## config.mk

```make
export PLATFORM = ihp-sg13g2
export DESIGN_NAME = pc_unit_flat
export DESIGN_NICKNAME = d
export VERILOG_FILES = /design/src/rtl/pc_pkg.sv /design/src/rtl/pc_unit_if.sv /design/src/rtl/pc_redirect_sel.sv /design/src/rtl/pc_unit.sv /design/src/flat_wrapper.sv
export SDC_FILE = /design/constraint.sdc
export NUM_CORES = 1
export LEC_CHECK = 0
export BUFFER_PORTS_ARGS = -buffer_cell sg13g2_buf_2
export CAP_MARGIN = 10
export CORE_ASPECT_RATIO = 0.8
export CORE_MARGIN = 20
export CORE_UTILIZATION = 55
export DETAILED_ROUTE_END_ITERATION = 10
export GPL_ROUTABILITY_DRIVEN = 0
export PLACE_DENSITY = 0.84
export SLEW_MARGIN = 0
export SYNTH_ARGS = -nofsm -noshare
export SYNTH_HDL_FRONTEND = slang
export SYNTH_HIERARCHICAL = 1
export SYNTH_SLANG_ARGS = --single-unit
```

## constraint.sdc

```tcl
create_clock -name i_clock -period 3 [get_ports i_clock]
set_clock_uncertainty 0.15 [all_clocks]
set_input_delay 0 -clock i_clock [delete_from_list [all_inputs] [get_ports i_clock]]
set_output_delay 0 -clock i_clock [all_outputs]
set_load 0.005 [all_outputs]
```

## src/rtl/pc_pkg.sv

```systemverilog
// Shared types and constants for the fetch-stage program-counter slice.
package pc_pkg;

    // Fetch PC controller states.
    typedef enum logic [1:0] {
        BOOT,
        RUN,
        PEND
    } pc_state_e;

    // Redirect priority; a larger value wins.
    typedef logic [1:0] prio_t;

    localparam prio_t PRIO_NONE   = 2'd0;
    localparam prio_t PRIO_JUMP   = 2'd1;
    localparam prio_t PRIO_BRANCH = 2'd2;
    localparam prio_t PRIO_EXC    = 2'd3;

    // Default exception entry address.
    localparam logic [31:0] EXC_VECTOR_DEFAULT = 32'h0000_0080;

endpackage

```

## src/rtl/pc_unit_if.sv

```systemverilog
// Request/response bundle between the pipeline and the PC stage.
interface pc_unit_if #(
    parameter int unsigned XLEN = 32
);
    logic            we;
    logic            we_hazard;
    logic            fetch_ready;
    logic            exc_req;
    logic            branch_taken;
    logic [XLEN-1:0] branch_target;
    logic            jump;
    logic [XLEN-1:0] jump_target;
    logic [XLEN-1:0] pc;
    logic [XLEN-1:0] pc_incr;
    logic            fetch_valid;
    logic            redirect_pending;
    logic            flush;

    // Pipeline side: issues enables and redirects, observes the PC.
    modport master (
        output we, we_hazard, fetch_ready, exc_req,
        output branch_taken, branch_target, jump, jump_target,
        input  pc, pc_incr, fetch_valid, redirect_pending, flush
    );

    // PC stage side.
    modport slave (
        input  we, we_hazard, fetch_ready, exc_req,
        input  branch_taken, branch_target, jump, jump_target,
        output pc, pc_incr, fetch_valid, redirect_pending, flush
    );
endinterface

```

## src/rtl/pc_redirect_sel.sv

```systemverilog
// Combinational redirect arbiter: picks the winning redirect among the
// live requests and a previously captured one, and aligns its target.
module pc_redirect_sel
    import pc_pkg::*;
#(
    parameter int unsigned     XLEN       = 32,
    parameter int unsigned     INCR       = 4,
    parameter logic [XLEN-1:0] EXC_VECTOR = XLEN'(EXC_VECTOR_DEFAULT)
) (
    input  logic            i_exc_req,
    input  logic            i_branch_taken,
    input  logic [XLEN-1:0] i_branch_target,
    input  logic            i_jump,
    input  logic [XLEN-1:0] i_jump_target,
    input  logic            i_pend_valid,
    input  prio_t           i_pend_prio,
    input  logic [XLEN-1:0] i_pend_target,
    output logic            o_valid,
    output prio_t           o_prio,
    output logic [XLEN-1:0] o_target
);

    // Low bits below the instruction step are always cleared.
    localparam logic [XLEN-1:0] LOW_MASK = XLEN'(INCR - 1);

    prio_t           w_new_prio;
    logic [XLEN-1:0] w_new_target;
    logic [XLEN-1:0] w_raw_target;

    // Fixed-priority encode of the live redirect requests.
    always_comb begin
        w_new_prio   = PRIO_NONE;
        w_new_target = '0;
        if (i_exc_req) begin
            w_new_prio   = PRIO_EXC;
            w_new_target = EXC_VECTOR;
        end else if (i_branch_taken) begin
            w_new_prio   = PRIO_BRANCH;
            w_new_target = i_branch_target;
        end else if (i_jump) begin
            w_new_prio   = PRIO_JUMP;
            w_new_target = i_jump_target;
        end
    end

    // A live request replaces the pending one when its priority is not lower.
    always_comb begin
        o_valid      = 1'b0;
        o_prio       = PRIO_NONE;
        w_raw_target = '0;
        if (i_pend_valid && (i_pend_prio > w_new_prio)) begin
            o_valid      = 1'b1;
            o_prio       = i_pend_prio;
            w_raw_target = i_pend_target;
        end else if (w_new_prio != PRIO_NONE) begin
            o_valid      = 1'b1;
            o_prio       = w_new_prio;
            w_raw_target = w_new_target;
        end
        o_target = w_raw_target & ~LOW_MASK;
    end

endmodule

```

## src/rtl/pc_unit.sv

```systemverilog
// Fetch-stage program counter with prioritised redirects, stall-time
// redirect capture, a one-cycle flush pulse and a fetch-valid qualifier.
module pc_unit
    import pc_pkg::*;
#(
    parameter int unsigned     XLEN         = 32,
    parameter logic [XLEN-1:0] RESET_VECTOR = '0,
    parameter int unsigned     INCR         = 4,
    parameter logic [XLEN-1:0] EXC_VECTOR   = XLEN'(EXC_VECTOR_DEFAULT)
) (
    input  logic      i_clock,
    input  logic      i_rst_n,
    pc_unit_if.slave  bus
);

    pc_state_e       r_state,       w_state_nxt;
    logic [XLEN-1:0] r_pc,          w_pc_nxt;
    logic            r_flush,       w_flush_nxt;
    prio_t           r_pend_prio,   w_pend_prio_nxt;
    logic [XLEN-1:0] r_pend_target, w_pend_target_nxt;

    logic [XLEN-1:0] w_pc_incr;
    logic            w_adv;
    logic            w_pend_valid;
    logic            w_sel_valid;
    prio_t           w_sel_prio;
    logic [XLEN-1:0] w_sel_target;

    assign w_pc_incr    = r_pc + XLEN'(INCR);
    assign w_pend_valid = (r_state == PEND);
    assign w_adv        = bus.we & bus.we_hazard & bus.fetch_ready & (r_state != BOOT);

    pc_redirect_sel #(
        .XLEN       (XLEN),
        .INCR       (INCR),
        .EXC_VECTOR (EXC_VECTOR)
    ) u_sel (
        .i_exc_req       (bus.exc_req),
        .i_branch_taken  (bus.branch_taken),
        .i_branch_target (bus.branch_target),
        .i_jump          (bus.jump),
        .i_jump_target   (bus.jump_target),
        .i_pend_valid    (w_pend_valid),
        .i_pend_prio     (r_pend_prio),
        .i_pend_target   (r_pend_target),
        .o_valid         (w_sel_valid),
        .o_prio          (w_sel_prio),
        .o_target        (w_sel_target)
    );

    // Next-state, next-PC, flush and pending-capture decisions.
    // In PEND the arbiter already merges the live request with the captured
    // one, so both the stall-time overwrite and the release-time apply just
    // take its winning selection.
    always_comb begin
        w_state_nxt       = r_state;
        w_pc_nxt          = r_pc;
        w_flush_nxt       = 1'b0;
        w_pend_prio_nxt   = r_pend_prio;
        w_pend_target_nxt = r_pend_target;
        case (r_state)
            BOOT: begin
                if (w_sel_valid) begin
                    w_pend_prio_nxt   = w_sel_prio;
                    w_pend_target_nxt = w_sel_target;
                    w_state_nxt       = PEND;
                end else begin
                    w_state_nxt = RUN;
                end
            end
            RUN: begin
                if (w_adv) begin
                    if (w_sel_valid) begin
                        w_pc_nxt    = w_sel_target;
                        w_flush_nxt = 1'b1;
                    end else begin
                        w_pc_nxt = w_pc_incr;
                    end
                end else if (w_sel_valid) begin
                    w_pend_prio_nxt   = w_sel_prio;
                    w_pend_target_nxt = w_sel_target;
                    w_state_nxt       = PEND;
                end
            end
            PEND: begin
                if (w_adv) begin
                    w_pc_nxt          = w_sel_target;
                    w_flush_nxt       = 1'b1;
                    w_pend_prio_nxt   = PRIO_NONE;
                    w_pend_target_nxt = '0;
                    w_state_nxt       = RUN;
                end else begin
                    w_pend_prio_nxt   = w_sel_prio;
                    w_pend_target_nxt = w_sel_target;
                end
            end
            default: begin
                w_state_nxt = BOOT;
            end
        endcase
    end

    // State, PC, flush and pending redirect registers.
    always_ff @(posedge i_clock or negedge i_rst_n) begin
        if (!i_rst_n) begin
            r_state       <= BOOT;
            r_pc          <= RESET_VECTOR;
            r_flush       <= 1'b0;
            r_pend_prio   <= PRIO_NONE;
            r_pend_target <= '0;
        end else begin
            r_state       <= w_state_nxt;
            r_pc          <= w_pc_nxt;
            r_flush       <= w_flush_nxt;
            r_pend_prio   <= w_pend_prio_nxt;
            r_pend_target <= w_pend_target_nxt;
        end
    end

    assign bus.pc               = r_pc;
    assign bus.pc_incr          = w_pc_incr;
    assign bus.fetch_valid      = (r_state != BOOT);
    assign bus.redirect_pending = w_pend_valid;
    assign bus.flush            = r_flush;

endmodule

```

## src/flat_wrapper.sv

```systemverilog
// flat-port wrapper written by rule: the top's interface ports become plain ports
module pc_unit_flat import pc_pkg::*;
#(
    parameter int unsigned     XLEN         = 32,
    parameter logic [XLEN-1:0] RESET_VECTOR = '0,
    parameter int unsigned     INCR         = 4,
    parameter logic [XLEN-1:0] EXC_VECTOR   = XLEN'(EXC_VECTOR_DEFAULT)
)
  (i_clock, i_rst_n, bus_we, bus_we_hazard, bus_fetch_ready, bus_exc_req, bus_branch_taken, bus_branch_target, bus_jump, bus_jump_target, bus_pc, bus_pc_incr, bus_fetch_valid, bus_redirect_pending, bus_flush);
  pc_unit_if #(.XLEN(XLEN)) bus_i ();
  input  logic i_clock;
  input  logic i_rst_n;
  input wire logic [$bits(bus_i.we)-1:0] bus_we;
  input wire logic [$bits(bus_i.we_hazard)-1:0] bus_we_hazard;
  input wire logic [$bits(bus_i.fetch_ready)-1:0] bus_fetch_ready;
  input wire logic [$bits(bus_i.exc_req)-1:0] bus_exc_req;
  input wire logic [$bits(bus_i.branch_taken)-1:0] bus_branch_taken;
  input wire logic [$bits(bus_i.branch_target)-1:0] bus_branch_target;
  input wire logic [$bits(bus_i.jump)-1:0] bus_jump;
  input wire logic [$bits(bus_i.jump_target)-1:0] bus_jump_target;
  output wire logic [$bits(bus_i.pc)-1:0] bus_pc;
  output wire logic [$bits(bus_i.pc_incr)-1:0] bus_pc_incr;
  output wire logic [$bits(bus_i.fetch_valid)-1:0] bus_fetch_valid;
  output wire logic [$bits(bus_i.redirect_pending)-1:0] bus_redirect_pending;
  output wire logic [$bits(bus_i.flush)-1:0] bus_flush;
  assign bus_i.we = bus_we;
  assign bus_i.we_hazard = bus_we_hazard;
  assign bus_i.fetch_ready = bus_fetch_ready;
  assign bus_i.exc_req = bus_exc_req;
  assign bus_i.branch_taken = bus_branch_taken;
  assign bus_i.branch_target = bus_branch_target;
  assign bus_i.jump = bus_jump;
  assign bus_i.jump_target = bus_jump_target;
  assign bus_pc = bus_i.pc;
  assign bus_pc_incr = bus_i.pc_incr;
  assign bus_fetch_valid = bus_i.fetch_valid;
  assign bus_redirect_pending = bus_i.redirect_pending;
  assign bus_flush = bus_i.flush;
  pc_unit #(.XLEN(XLEN), .RESET_VECTOR(RESET_VECTOR), .INCR(INCR), .EXC_VECTOR(EXC_VECTOR)) u_core (.i_clock(i_clock), .i_rst_n(i_rst_n), .bus(bus_i));
endmodule
```

==> results of run 1 <==
## worst max-delay path, delay by kind of cell, from the launching register on
kind                   cells  cell delay (ns)
flip-flops                 1             0.27
buffers and inverters      4             0.96
AO/OA/AOI/OAI              3             0.29
AND/OR/NAND/NOR            6             0.84
## flip-flops by register name, summed over array words and instances, names as in the netlist
register,flops
u_core/bus.flush,1
u_core/bus.pc,32
u_core/r_pend_prio,2
u_core/r_pend_target,30
u_core/r_state,2
## stage by stage
step	utilization (%)	cells	instance area, um^2	total power (uW)
2_1_floorplan	-	498	7760	2360
3_3_place_gp	65.9	645	8910	2760
3_5_place_dp	65.9	645	8910	2820
4_1_cts	76.6	735	10400	3570
5_1_grt	76.6	735	10400	3770
6_report	76.6	735	10400	3610
## layer usage
metal / part of all wire (%) / vias to the layer above / track usage, %
Metal4: 6.9 / 5 / 1.58
Metal1: - / 2275 / -
Metal2: 49 / 2362 / 28.7
Metal3: 44 / 261 / 19.5
Metal5: 0.15 / - / 0
## power groups by stage
stage               clock (uW)  sequential [uW]  combinational, uW
finish                     694             1840               1080
global route               736             1860               1170
global placement             0             1820                946
floorplan                    0             1800                558
detailed placement           0             1830                986
CTS                        689             1830               1050
## repair_timing
action                                 CTS  global route
endpoints found under the hold margin   67             0
setup endpoints to repair                0             0
hold buffers                            60             0
## how the worst max path moves through the flow
stage / end / slack [ns] / cells past startpoint
after floorplan: u_core/bus.pc[29]$_DFFE_PN0P_ / 1.17 / 13
after global placement: u_core/bus.pc[11]$_DFFE_PN0P_ / 0.94 / 12
after detailed placement: u_core/bus.pc[11]$_DFFE_PN0P_ / 0.80 / 12
after CTS: u_core/bus.pc[12]$_DFFE_PN0P_ / 0.49 / 13
after global routing: u_core/bus.pc[12]$_DFFE_PN0P_ / 0.27 / 13
final: u_core/bus.pc[12]$_DFFE_PN0P_ / 0.37 / 13
## area by class of cell
cell class | instances | area, um^2 | area share (%)
tie cells | 2 | 14.5 | 0.140
clock buffers | 17 | 392 | 3.79
flip-flops and latches | 67 | 3280 | 31.7
clock inverters | 13 | 70.8 | 0.683
multi-input cells | 330 | 3690 | 35.6
repair buffers | 248 | 2590 | 25.0
inverters | 58 | 321 | 3.10
==> summary.md, run 1 <==
| Metric | Value |
|---|---|
| DR iter-0 viols | 473 |
| Slew margin rel. | 81.1% |
| I/O pin count | 139 |
| Die height | 146 um |
| Largest net degree at the start of global routing | 17 |
| Post-CTS Setup Inserts | 0 |
| Critical path, cell by cell | nor2b_1 -> nand2b_1 -> a21oi_2 -> or3_1 -> nor2_1 -> nand3_1 -> buf_1 -> buf_1 -> buf_1 -> nor2_1 -> a22oi_1 -> o21ai_1 -> dlygate4sd3_1 |
| Max-cap violations | 0 |
| Sum Neg Setup Slack | 0 ns |
| Slowest-stage cell, CP | dlygate4sd3_1 |
| Clock Tree Root | buf_4 |
| Logic pwr share | 29.9% |
| RSZ-0062 raised after global routing | no |
| Synth Warn # | 5 |
| Longest Clk Path Bufs | 2 |
| Vias per std cell | 6.67 |
| Metal2 wire length | 11100 um |
| Number of CTS-inserted buffers | 17 |
| Mapped Area | 0.00775 mm^2 |
| DP HPWL | 15500 um |
| Metal4 routed WL | 1580 um |
| Violations in the final reports | fanout limit |
| Crit path DAT | 2.70 ns |
| FF-to-FF Start | u_core/r_state[1]$_DFFE_PN0P_ |
| Pwr Density | 349 mW/mm^2 |
| WL Metal3 | 10200 um |
| Critical path endpoint category | register |
| CP Launch Type | register |
| Max-fanout violation count | 1 |
| RR Endpoint | u_core/bus.pc[12]$_DFFE_PN0P_ |
| Core ar. | 0.0135 mm^2 |
| Switching share of total power | 28.8% |
| Period utilization | 87.7% |
| IR drop worst, VDD | 3.81 mV |
| Crit path max fanout | 8 |
| Antenna diode count | 0 |
| Worst Tran Pin Value | 0.475 ns |
| DR vias | 4903 |
| Reg clk slew, reported paths | 0.04 ns |
| Area growth, synth to finish | 33.6% |
| Grt total ovfl | 0 |
| Dpl ws | 0.797 ns |
| Tot GR Track Use | 12.2% |
| Antenna viol nets, final | 0 |
| Htree depth | 4 |
| Rows | 27 |
| CP dominant cell by count | buf_1 |
| Total Wirelength | 23000 um |
| Hold Slack | 0.0139 ns |
| Die span in x | 173 um |
| Nets | 796 |
| Crit path launch | u_core/r_state[1]$_DFFE_PN0P_ |
| Crit path time final | 2.63 ns |
| Fmax achieved | 0.380 GHz |
| Internal | 2570 uW |
| Sw Pwr | 1040 uW |
| Wire per inst | 31.2 um |
| Final setup violation count | 0 |
| Filler cells | 544 |
| First-pass GRT wire length | 34400 um |
| Fin worst setup slack | 0.370 ns |
| Vias in the first global route | 4851 |
| Max incr delay on CP | 0.37 ns |
| Hold_sp | bus_branch_target[17] |
| Pre-antenna DRT Iters | 4 |
| Flop2flop setup slack | 0.37 ns |
| Final Hold Viols | 0 |
| Tapcell Cnt | 0 |
| # clock sinks | 67 |
| Initial Utilization | 57.3% |
| Share of cells above drive strength 1 | 21.9% |
| Commonest non-fill, non-tap cells in the layout | buf_2, a22oi_1, inv_1 |
| Hold Path End | u_core/r_pend_target[17]$_DFFE_PN0P_ |
| Worst Hold Class | in2reg |
| Input/output buffers | 134 |
| Post-CTS sizing | 0 |
| Clk network pwr share | 19.2% |
| Sequential power share | 50.9% |
| CTS tree | done |
| # DRC | 0 |
| WS Path Type | reg2reg |
| Status | complete, but fails checks |
| Initial antenna violation count | 0 |
| Clk Latency, worst-skew pair | 0.34 ns |
| Syn Area/Cell | 15.6 um^2 |
| Commonest non-fill, non-tap cell in the layout | buf_2 |
| Slew Limit Fails | 0 |
| Gate Count Post-Synth | 497 |
| Die Area | 0.0252 mm^2 |
| Worst EP required | 3.07 ns |
| Hold depth | 6 |
| R2R depth | 13 |
| Leak | 0.288 uW |
Note: power is estimated with default switching activity, not from simulation.
==> run 2, diff against run 1 <==
CORE_UTILIZATION = 54   (was 55)
PLACE_DENSITY = 0.82   (was 0.84)
clock period = 2.7 ns   (was 3 ns; I/O delays follow)
==> summary.md, run 2 (synthesis gave the netlist of run 1 again) <==
| Metric | Value |
|---|---|
| Leak | 0.296 uW (+2.7%) |
| Sum Neg Setup Slack | 0 ns (unchanged) |
| Grt total ovfl | 0 (unchanged) |
| Logic pwr share | 30.2% (+0.3 points) |
| Share of cells above drive strength 1 | 21.7% (-0.18 points) |
| CTS tree | done |
| Pre-antenna DRT Iters | 5 (+1) |
| Largest net degree at the start of global routing | 17 (unchanged) |
| Slew margin rel. | 88.3% (+7.3 points) |
| Flop2flop setup slack | 0.12 ns (-0.25 ns) |
| Area growth, synth to finish | 34.0% |
| Violations in the final reports | fanout limit |
| Clk network pwr share | 19.1% (about the same) |
| Vias per std cell | 6.59 (-1.2%) |
| Wire per inst | 30.4 um (-2.6%) |
| # clock sinks | 67 (unchanged) |
| Placed Cells | 649 (+0.62%) |
| Dpl ws | 0.424 ns (-0.372 ns) |
| Die span in x | 174 um (+0.71%) |
| Largest register FFs | 32 (unchanged) |
| Fmax achieved | 0.388 GHz (+2.0%) |
| CP Launch Type | register |
| Number of CTS-inserted buffers | 17 (unchanged) |
| Max-cap violations | 0 (unchanged) |
| Post-Layout Cell Count | 741 (+0.82%) |
| Rows | 27 (unchanged) |
| Final setup violation count | 0 (unchanged) |
| Status | complete, but fails checks |
| Crit path max fanout | 8 (unchanged) |
| # DRC | 0 (unchanged) |
| Commonest non-fill, non-tap cells in the layout | buf_2, a22oi_1, inv_1 |
| Initial Utilization | 56.9% (-0.41 points) |
| Die Area | 0.0256 mm^2 (+1.4%) |
| Crit path DAT | 2.65 ns (-0.05 ns) |
| Input/output buffers | 134 (unchanged) |
| Slew Limit Fails | 0 (unchanged) |
| Sw Pwr | 1150 uW (+10%) |
| WS Path Type | reg2reg |
| Worst Hold Class | in2reg |
| Sequential power share | 50.7% (-0.2 points) |
| DR vias | 4885 (-0.37%) |
| Final Hold Viols | 0 (unchanged) |
| Htree depth | 4 (unchanged) |
| Max-fanout violation count | 1 (unchanged) |
| Core ar. | 0.0136 mm^2 (+0.72%) |
| Tapcell Cnt | 0 (unchanged) |
| IR drop worst, VDD | 6.07 mV (+59%) |
| Nets | 802 (+0.75%) |
| Switching share of total power | 28.6% (-0.18 points) |
| Crit path time final | 2.58 ns (-0.0524 ns) |
| Clock Tree Root | buf_4 |
| Final core occ | 76.3% (-0.30 points) |
| Worst EP required | 2.77 ns (-0.30 ns) |
| Initial antenna violation count | 0 (unchanged) |
| Commonest non-fill, non-tap cell in the layout | buf_2 |
| Filler cells | 528 (-2.9%) |
| Antenna diode count | 0 (unchanged) |
| I/O pin count | 139 (unchanged) |
| Fin worst setup slack | 0.122 ns (-0.248 ns) |
| Post-CTS sizing | 0 (unchanged) |
| Period utilization | 95.5% (+7.8 points) |
| Pwr Density | 386 mW/mm^2 (+11%) |
| Internal | 2860 uW (+11%) |
| First-pass GRT wire length | 34100 um (-0.67%) |
| Die height | 147 um (+0.67%) |
| Total Wirelength | 22500 um (-1.8%) |
| DR iter-0 viols | 444 (-6.1%) |
| Reg clk slew, reported paths | 0.03 ns (about the same) |
| Critical path endpoint category | register |
| Vias in the first global route | 4742 (-2.2%) |
| Clk Latency, worst-skew pair | 0.33 ns (about the same) |
| Tot GR Track Use | 11.8% (-0.41 points) |
| DP HPWL | 15600 um (+0.72%) |
| Longest Clk Path Bufs | 2 (unchanged) |
| Antenna viol nets, final | 0 (unchanged) |
| Worst Tran Pin Value | 0.293 ns (-0.182 ns) |
[run 2: cell types whose count changed in the layout (fill, tap and decap cells not counted)]
| cell | delta |
|---|---|
| dlygate4sd3_1 | -1 |
| buf_1 | +7 |
[run 2: final cells by class]
class / count / area [um^2] / share of cell area (%)
clock buffer: 17 / 392 / 3.77
clock inverter: 13 / 70.8 / 0.681
inverter: 58 / 321 / 3.09
multi-input combinational: 330 / 3690 / 35.5
sequential: 67 / 3280 / 31.6
tie: 2 / 14.5 / 0.140
timing repair buffer: 254 / 2620 / 25.2
[run 2: final timing paths]
| path | startpoint | end | depth (start not counted) |
|---|---|---|---|
| hold reg to reg | u_core/r_pend_target[26]$_DFFE_PN0P_ | u_core/r_pend_target[26]$_DFFE_PN0P_ | 2 |
| hold / removal | bus_branch_target[15] | u_core/r_pend_target[15]$_DFFE_PN0P_ | 6 |
| setup reg to reg | u_core/r_state[1]$_DFFE_PN0P_ | u_core/r_pend_target[18]$_DFFE_PN0P_ | 11 |
| max in group asynchronous | i_rst_n | u_core/bus.pc[9]$_DFFE_PN0P_ | 5 |
| setup / recovery | u_core/r_state[1]$_DFFE_PN0P_ | u_core/r_pend_target[18]$_DFFE_PN0P_ | 11 |
| min in group asynchronous | i_rst_n | u_core/r_pend_target[25]$_DFFE_PN0P_ | 2 |
[run 2: what timing repair did]
action,in CTS,in global routing
endpoints found under the setup margin,0,1
setup buffers,0,3
hold buffers,59,0
hold endpoints to repair,65,0
[run 2: through the flow]
step / power (uW) / instance area [um^2] / hold slack (ns)
after CTS: 3960 / 10400 / 0.000887
final: 4010 / 10400 / 0.0171
after floorplan: 2620 / 7760 / -0.0530
after detailed placement: 3140 / 8940 / 0.0741
after global placement: 3070 / 8940 / 0.0757
after global routing: 4180 / 10400 / 0.0247
[run 2: power groups by stage]
stage / Combinational, uW / Clock (uW) / Sequential (uW)
6_report: 1210 / 765 / 2040
5_1_grt: 1310 / 810 / 2060
4_1_cts: 1180 / 759 / 2020
3_5_place_dp: 1100 / 0 / 2030
3_3_place_gp: 1060 / 0 / 2020
2_1_floorplan: 620 / 0 / 2000
[run 2: critical path: stages (launching register included)]
cell           delay (ns)
dfrbpq_1             0.27
nor2b_1              0.27
nand2b_1             0.12
a21oi_2              0.21
or3_1                0.21
nor2_1               0.10
nand2b_1             0.20
buf_1                0.21
buf_1                0.19
a22oi_1              0.11
dlygate4sd3_1        0.39
inv_1                0.03
[run 2: per-layer routing]
layer	up-vias	routed length (um)	GRT usage, %
Metal1	2290	-	-
Metal5	-	35	0
Metal4	6	1810	0.878
Metal2	2283	11000	30.3
Metal3	306	9730	17.6
==> run 3, diff against run 2 <==
PLACE_DENSITY = 0.83   (was 0.82)
==> summary.md, run 3 (synthesis gave the netlist of run 1 again) <==
| Metric | Value |
|---|---|
| Status | complete, but fails checks |
| Violations in the final reports | fanout limit |
| Hold Slack | 0.00440 ns (-0.0127 ns) |
| First-pass GRT wire length | 33300 um (-2.6%) |
| Slew Limit Fails | 0 (unchanged) |
| Antenna diode count | 0 (unchanged) |
| # clock sinks | 67 (unchanged) |
| CTS tree | done |
| Logic pwr share | 29.6% (-0.6 points) |
| DR iter-0 viols | 453 (+2.0%) |
| Number of CTS-inserted buffers | 17 (unchanged) |
| Clk network pwr share | 19.0% (about the same) |
| Initial Utilization | 56.9% (unchanged) |
| Largest register FFs | 32 (unchanged) |
| Longest Clk Path Bufs | 2 (unchanged) |
| Final setup violation count | 0 (unchanged) |
| Critical path endpoint category | register |
| Fin worst setup slack | 0.277 ns (+0.155 ns) |
| Largest net degree at the start of global routing | 17 (unchanged) |
| Worst Tran Pin Value | 0.408 ns (+0.115 ns) |
| Leak | 0.304 uW (+3.0%) |
| # DRC | 0 (unchanged) |
| Vias per std cell | 6.61 (+0.28%) |
| WS Path Type | reg2reg |
| Crit path max fanout | 7 (-1) |
| CP Launch Type | register |
| Vias in the first global route | 4741 (-0.021%) |
| I/O pin count | 139 (unchanged) |
| Max-fanout violation count | 1 (unchanged) |
| R2R depth | 12 (+1) |
| Slew margin rel. | 83.7% (-4.6 points) |
| Total Wirelength | 22100 um (-2.1%) |
| FF-to-FF Start | u_core/r_state[1]$_DFFE_PN0P_ |
| Placed Cells | 650 (+0.15%) |
| Grt total ovfl | 0 (unchanged) |
| Flop2flop setup slack | 0.28 ns (+0.15 ns) |
| Wire per inst | 30.2 um (-0.60%) |
| Period utilization | 89.8% (-5.7 points) |
| RSZ-0062 raised after global routing | no |
| Area growth, synth to finish | 31.7% |
| IR drop worst, VDD | 5.37 mV (-12%) |
| DR vias | 4826 (-1.2%) |
| Worst EP required | 2.76 ns (about the same) |
| Share of cells above drive strength 1 | 22.2% (+0.46 points) |
| Initial antenna violation count | 0 (unchanged) |
| Commonest non-fill, non-tap cells in the layout | buf_2, a22oi_1, inv_1 |
| Nets | 791 (-1.4%) |
| Rows | 27 (unchanged) |
| Core ar. | 0.0136 mm^2 (unchanged) |
| Final Hold Viols | 0 (unchanged) |
| Tapcell Cnt | 0 (unchanged) |
| Commonest non-fill, non-tap cell in the layout | buf_2 |
| Crit path time final | 2.42 ns (-0.155 ns) |
| Hold depth | 6 (unchanged) |
| Worst Hold Class | in2reg |
| Dpl ws | 0.397 ns (-0.0277 ns) |
| Die span in x | 174 um (unchanged) |
| Post-Layout Cell Count | 730 (-1.5%) |
| RR Endpoint | u_core/bus.pc[26]$_DFFE_PN0P_ |
| Sw Pwr | 1120 uW (-2.3%) |
| Hold_sp | bus_jump_target[24] |
| Tot GR Track Use | 11.4% (-0.33 points) |
| Crit path DAT | 2.49 ns (-0.16 ns) |
| Die Area | 0.0256 mm^2 (unchanged) |
| Sequential power share | 51.4% (+0.7 points) |
| Htree depth | 4 (unchanged) |
| Pwr Density | 389 mW/mm^2 (+0.73%) |
| Antenna viol nets, final | 0 (unchanged) |
| Switching share of total power | 28.2% (-0.38 points) |
| Clock Tree Root | buf_4 |
| Input/output buffers | 134 (unchanged) |
| DP HPWL | 16200 um (+4.3%) |
| Internal | 2850 uW (-0.46%) |
| Hold Path End | u_core/r_pend_target[24]$_DFFE_PN0P_ |
| Max-cap violations | 0 (unchanged) |
| Pre-antenna DRT Iters | 5 (unchanged) |
| Sum Neg Setup Slack | 0 ns (unchanged) |
| Clk Latency, worst-skew pair | 0.33 ns (about the same) |
| Die height | 147 um (unchanged) |
| Fmax achieved | 0.413 GHz (+6.4%) |
| Reg clk slew, reported paths | 0.03 ns (about the same) |
run 3: cell types whose count changed in the layout (fill, tap and decap cells not counted), sizes merged:
| cell | previous run | this run |
|---|---|---|
| dlygate4sd3 | 59 | 48 |
run 3: critical path: stages, from the launching register on:
cell and delay [ns]:
dfrbpq_1 0.27, nor2b_1 0.27, nand2b_1 0.12, a21oi_2 0.17
or3_1 0.18, nor2_1 0.08, nand3_1 0.12, nand2_2 0.16
inv_1 0.15, buf_1 0.15, a22oi_1 0.08, nand3_1 0.06
dlygate4sd3_1 0.37
run 3: worst max path at each step:
stage                                          to                     startpoint  depth (start not counted)  slack [ns]
CTS                 u_core/bus.pc[26]$_DFFE_PN0P_  u_core/r_state[1]$_DFFE_PN0P_                         12        0.22
floorplan           u_core/bus.pc[29]$_DFFE_PN0P_  u_core/r_state[1]$_DFFE_PN0P_                         13        0.87
global route        u_core/bus.pc[26]$_DFFE_PN0P_  u_core/r_state[1]$_DFFE_PN0P_                         12        0.15
detailed placement  u_core/bus.pc[10]$_DFFE_PN0P_  u_core/r_state[0]$_DFFE_PN0P_                         12        0.40
finish              u_core/bus.pc[26]$_DFFE_PN0P_  u_core/r_state[1]$_DFFE_PN0P_                         12        0.28
global placement     u_core/bus.pc[5]$_DFFE_PN0P_  u_core/r_state[1]$_DFFE_PN0P_                         12        0.55
run 3: layer usage:
metal | global-route usage, % | up-vias | wire [um]
Metal5 | 0 | - | 91
Metal4 | 0.949 | 10 | 1670
Metal2 | 29.3 | 2250 | 11000
Metal1 | - | 2265 | -
Metal3 | 17.2 | 301 | 9350
run 3: layout make-up:
| cell class | count | area (um^2) |
|---|---|---|
| Fill cell | 533 | 3410 |
| Timing Repair Buffer | 243 | 2440 |
| Multi-Input combinational cell | 330 | 3690 |
| Clock inverter | 13 | 70.8 |
| Tie cell | 2 | 14.5 |
| Clock buffer | 17 | 392 |
| Sequential cell | 67 | 3280 |
| Inverter | 58 | 321 |
run 3: through the flow:
step,utilization (%),total power [uW],area [um^2]
floorplan,-,2620,7760
global placement,65.7,3070,8950
detailed placement,65.7,3140,8950
CTS,74.9,3950,10200
global route,75.0,4150,10200
finish,75.0,3970,10200
run 3: repair_timing:
item / in CTS / in global routing
setup buffers: 0 / 2
setup endpoints to repair: 0 / 1
hold buffers: 48 / 0
resized for setup: 0 / 0
hold endpoints to repair: 53 / 0
run 3: power by group through the flow:
stage	Combinational, uW	Sequential [uW]	Clock (uW)
2_1_floorplan	620	2000	0
3_3_place_gp	1050	2020	0
3_5_place_dp	1100	2040	0
4_1_cts	1170	2030	752
5_1_grt	1280	2070	797
6_report	1170	2040	756
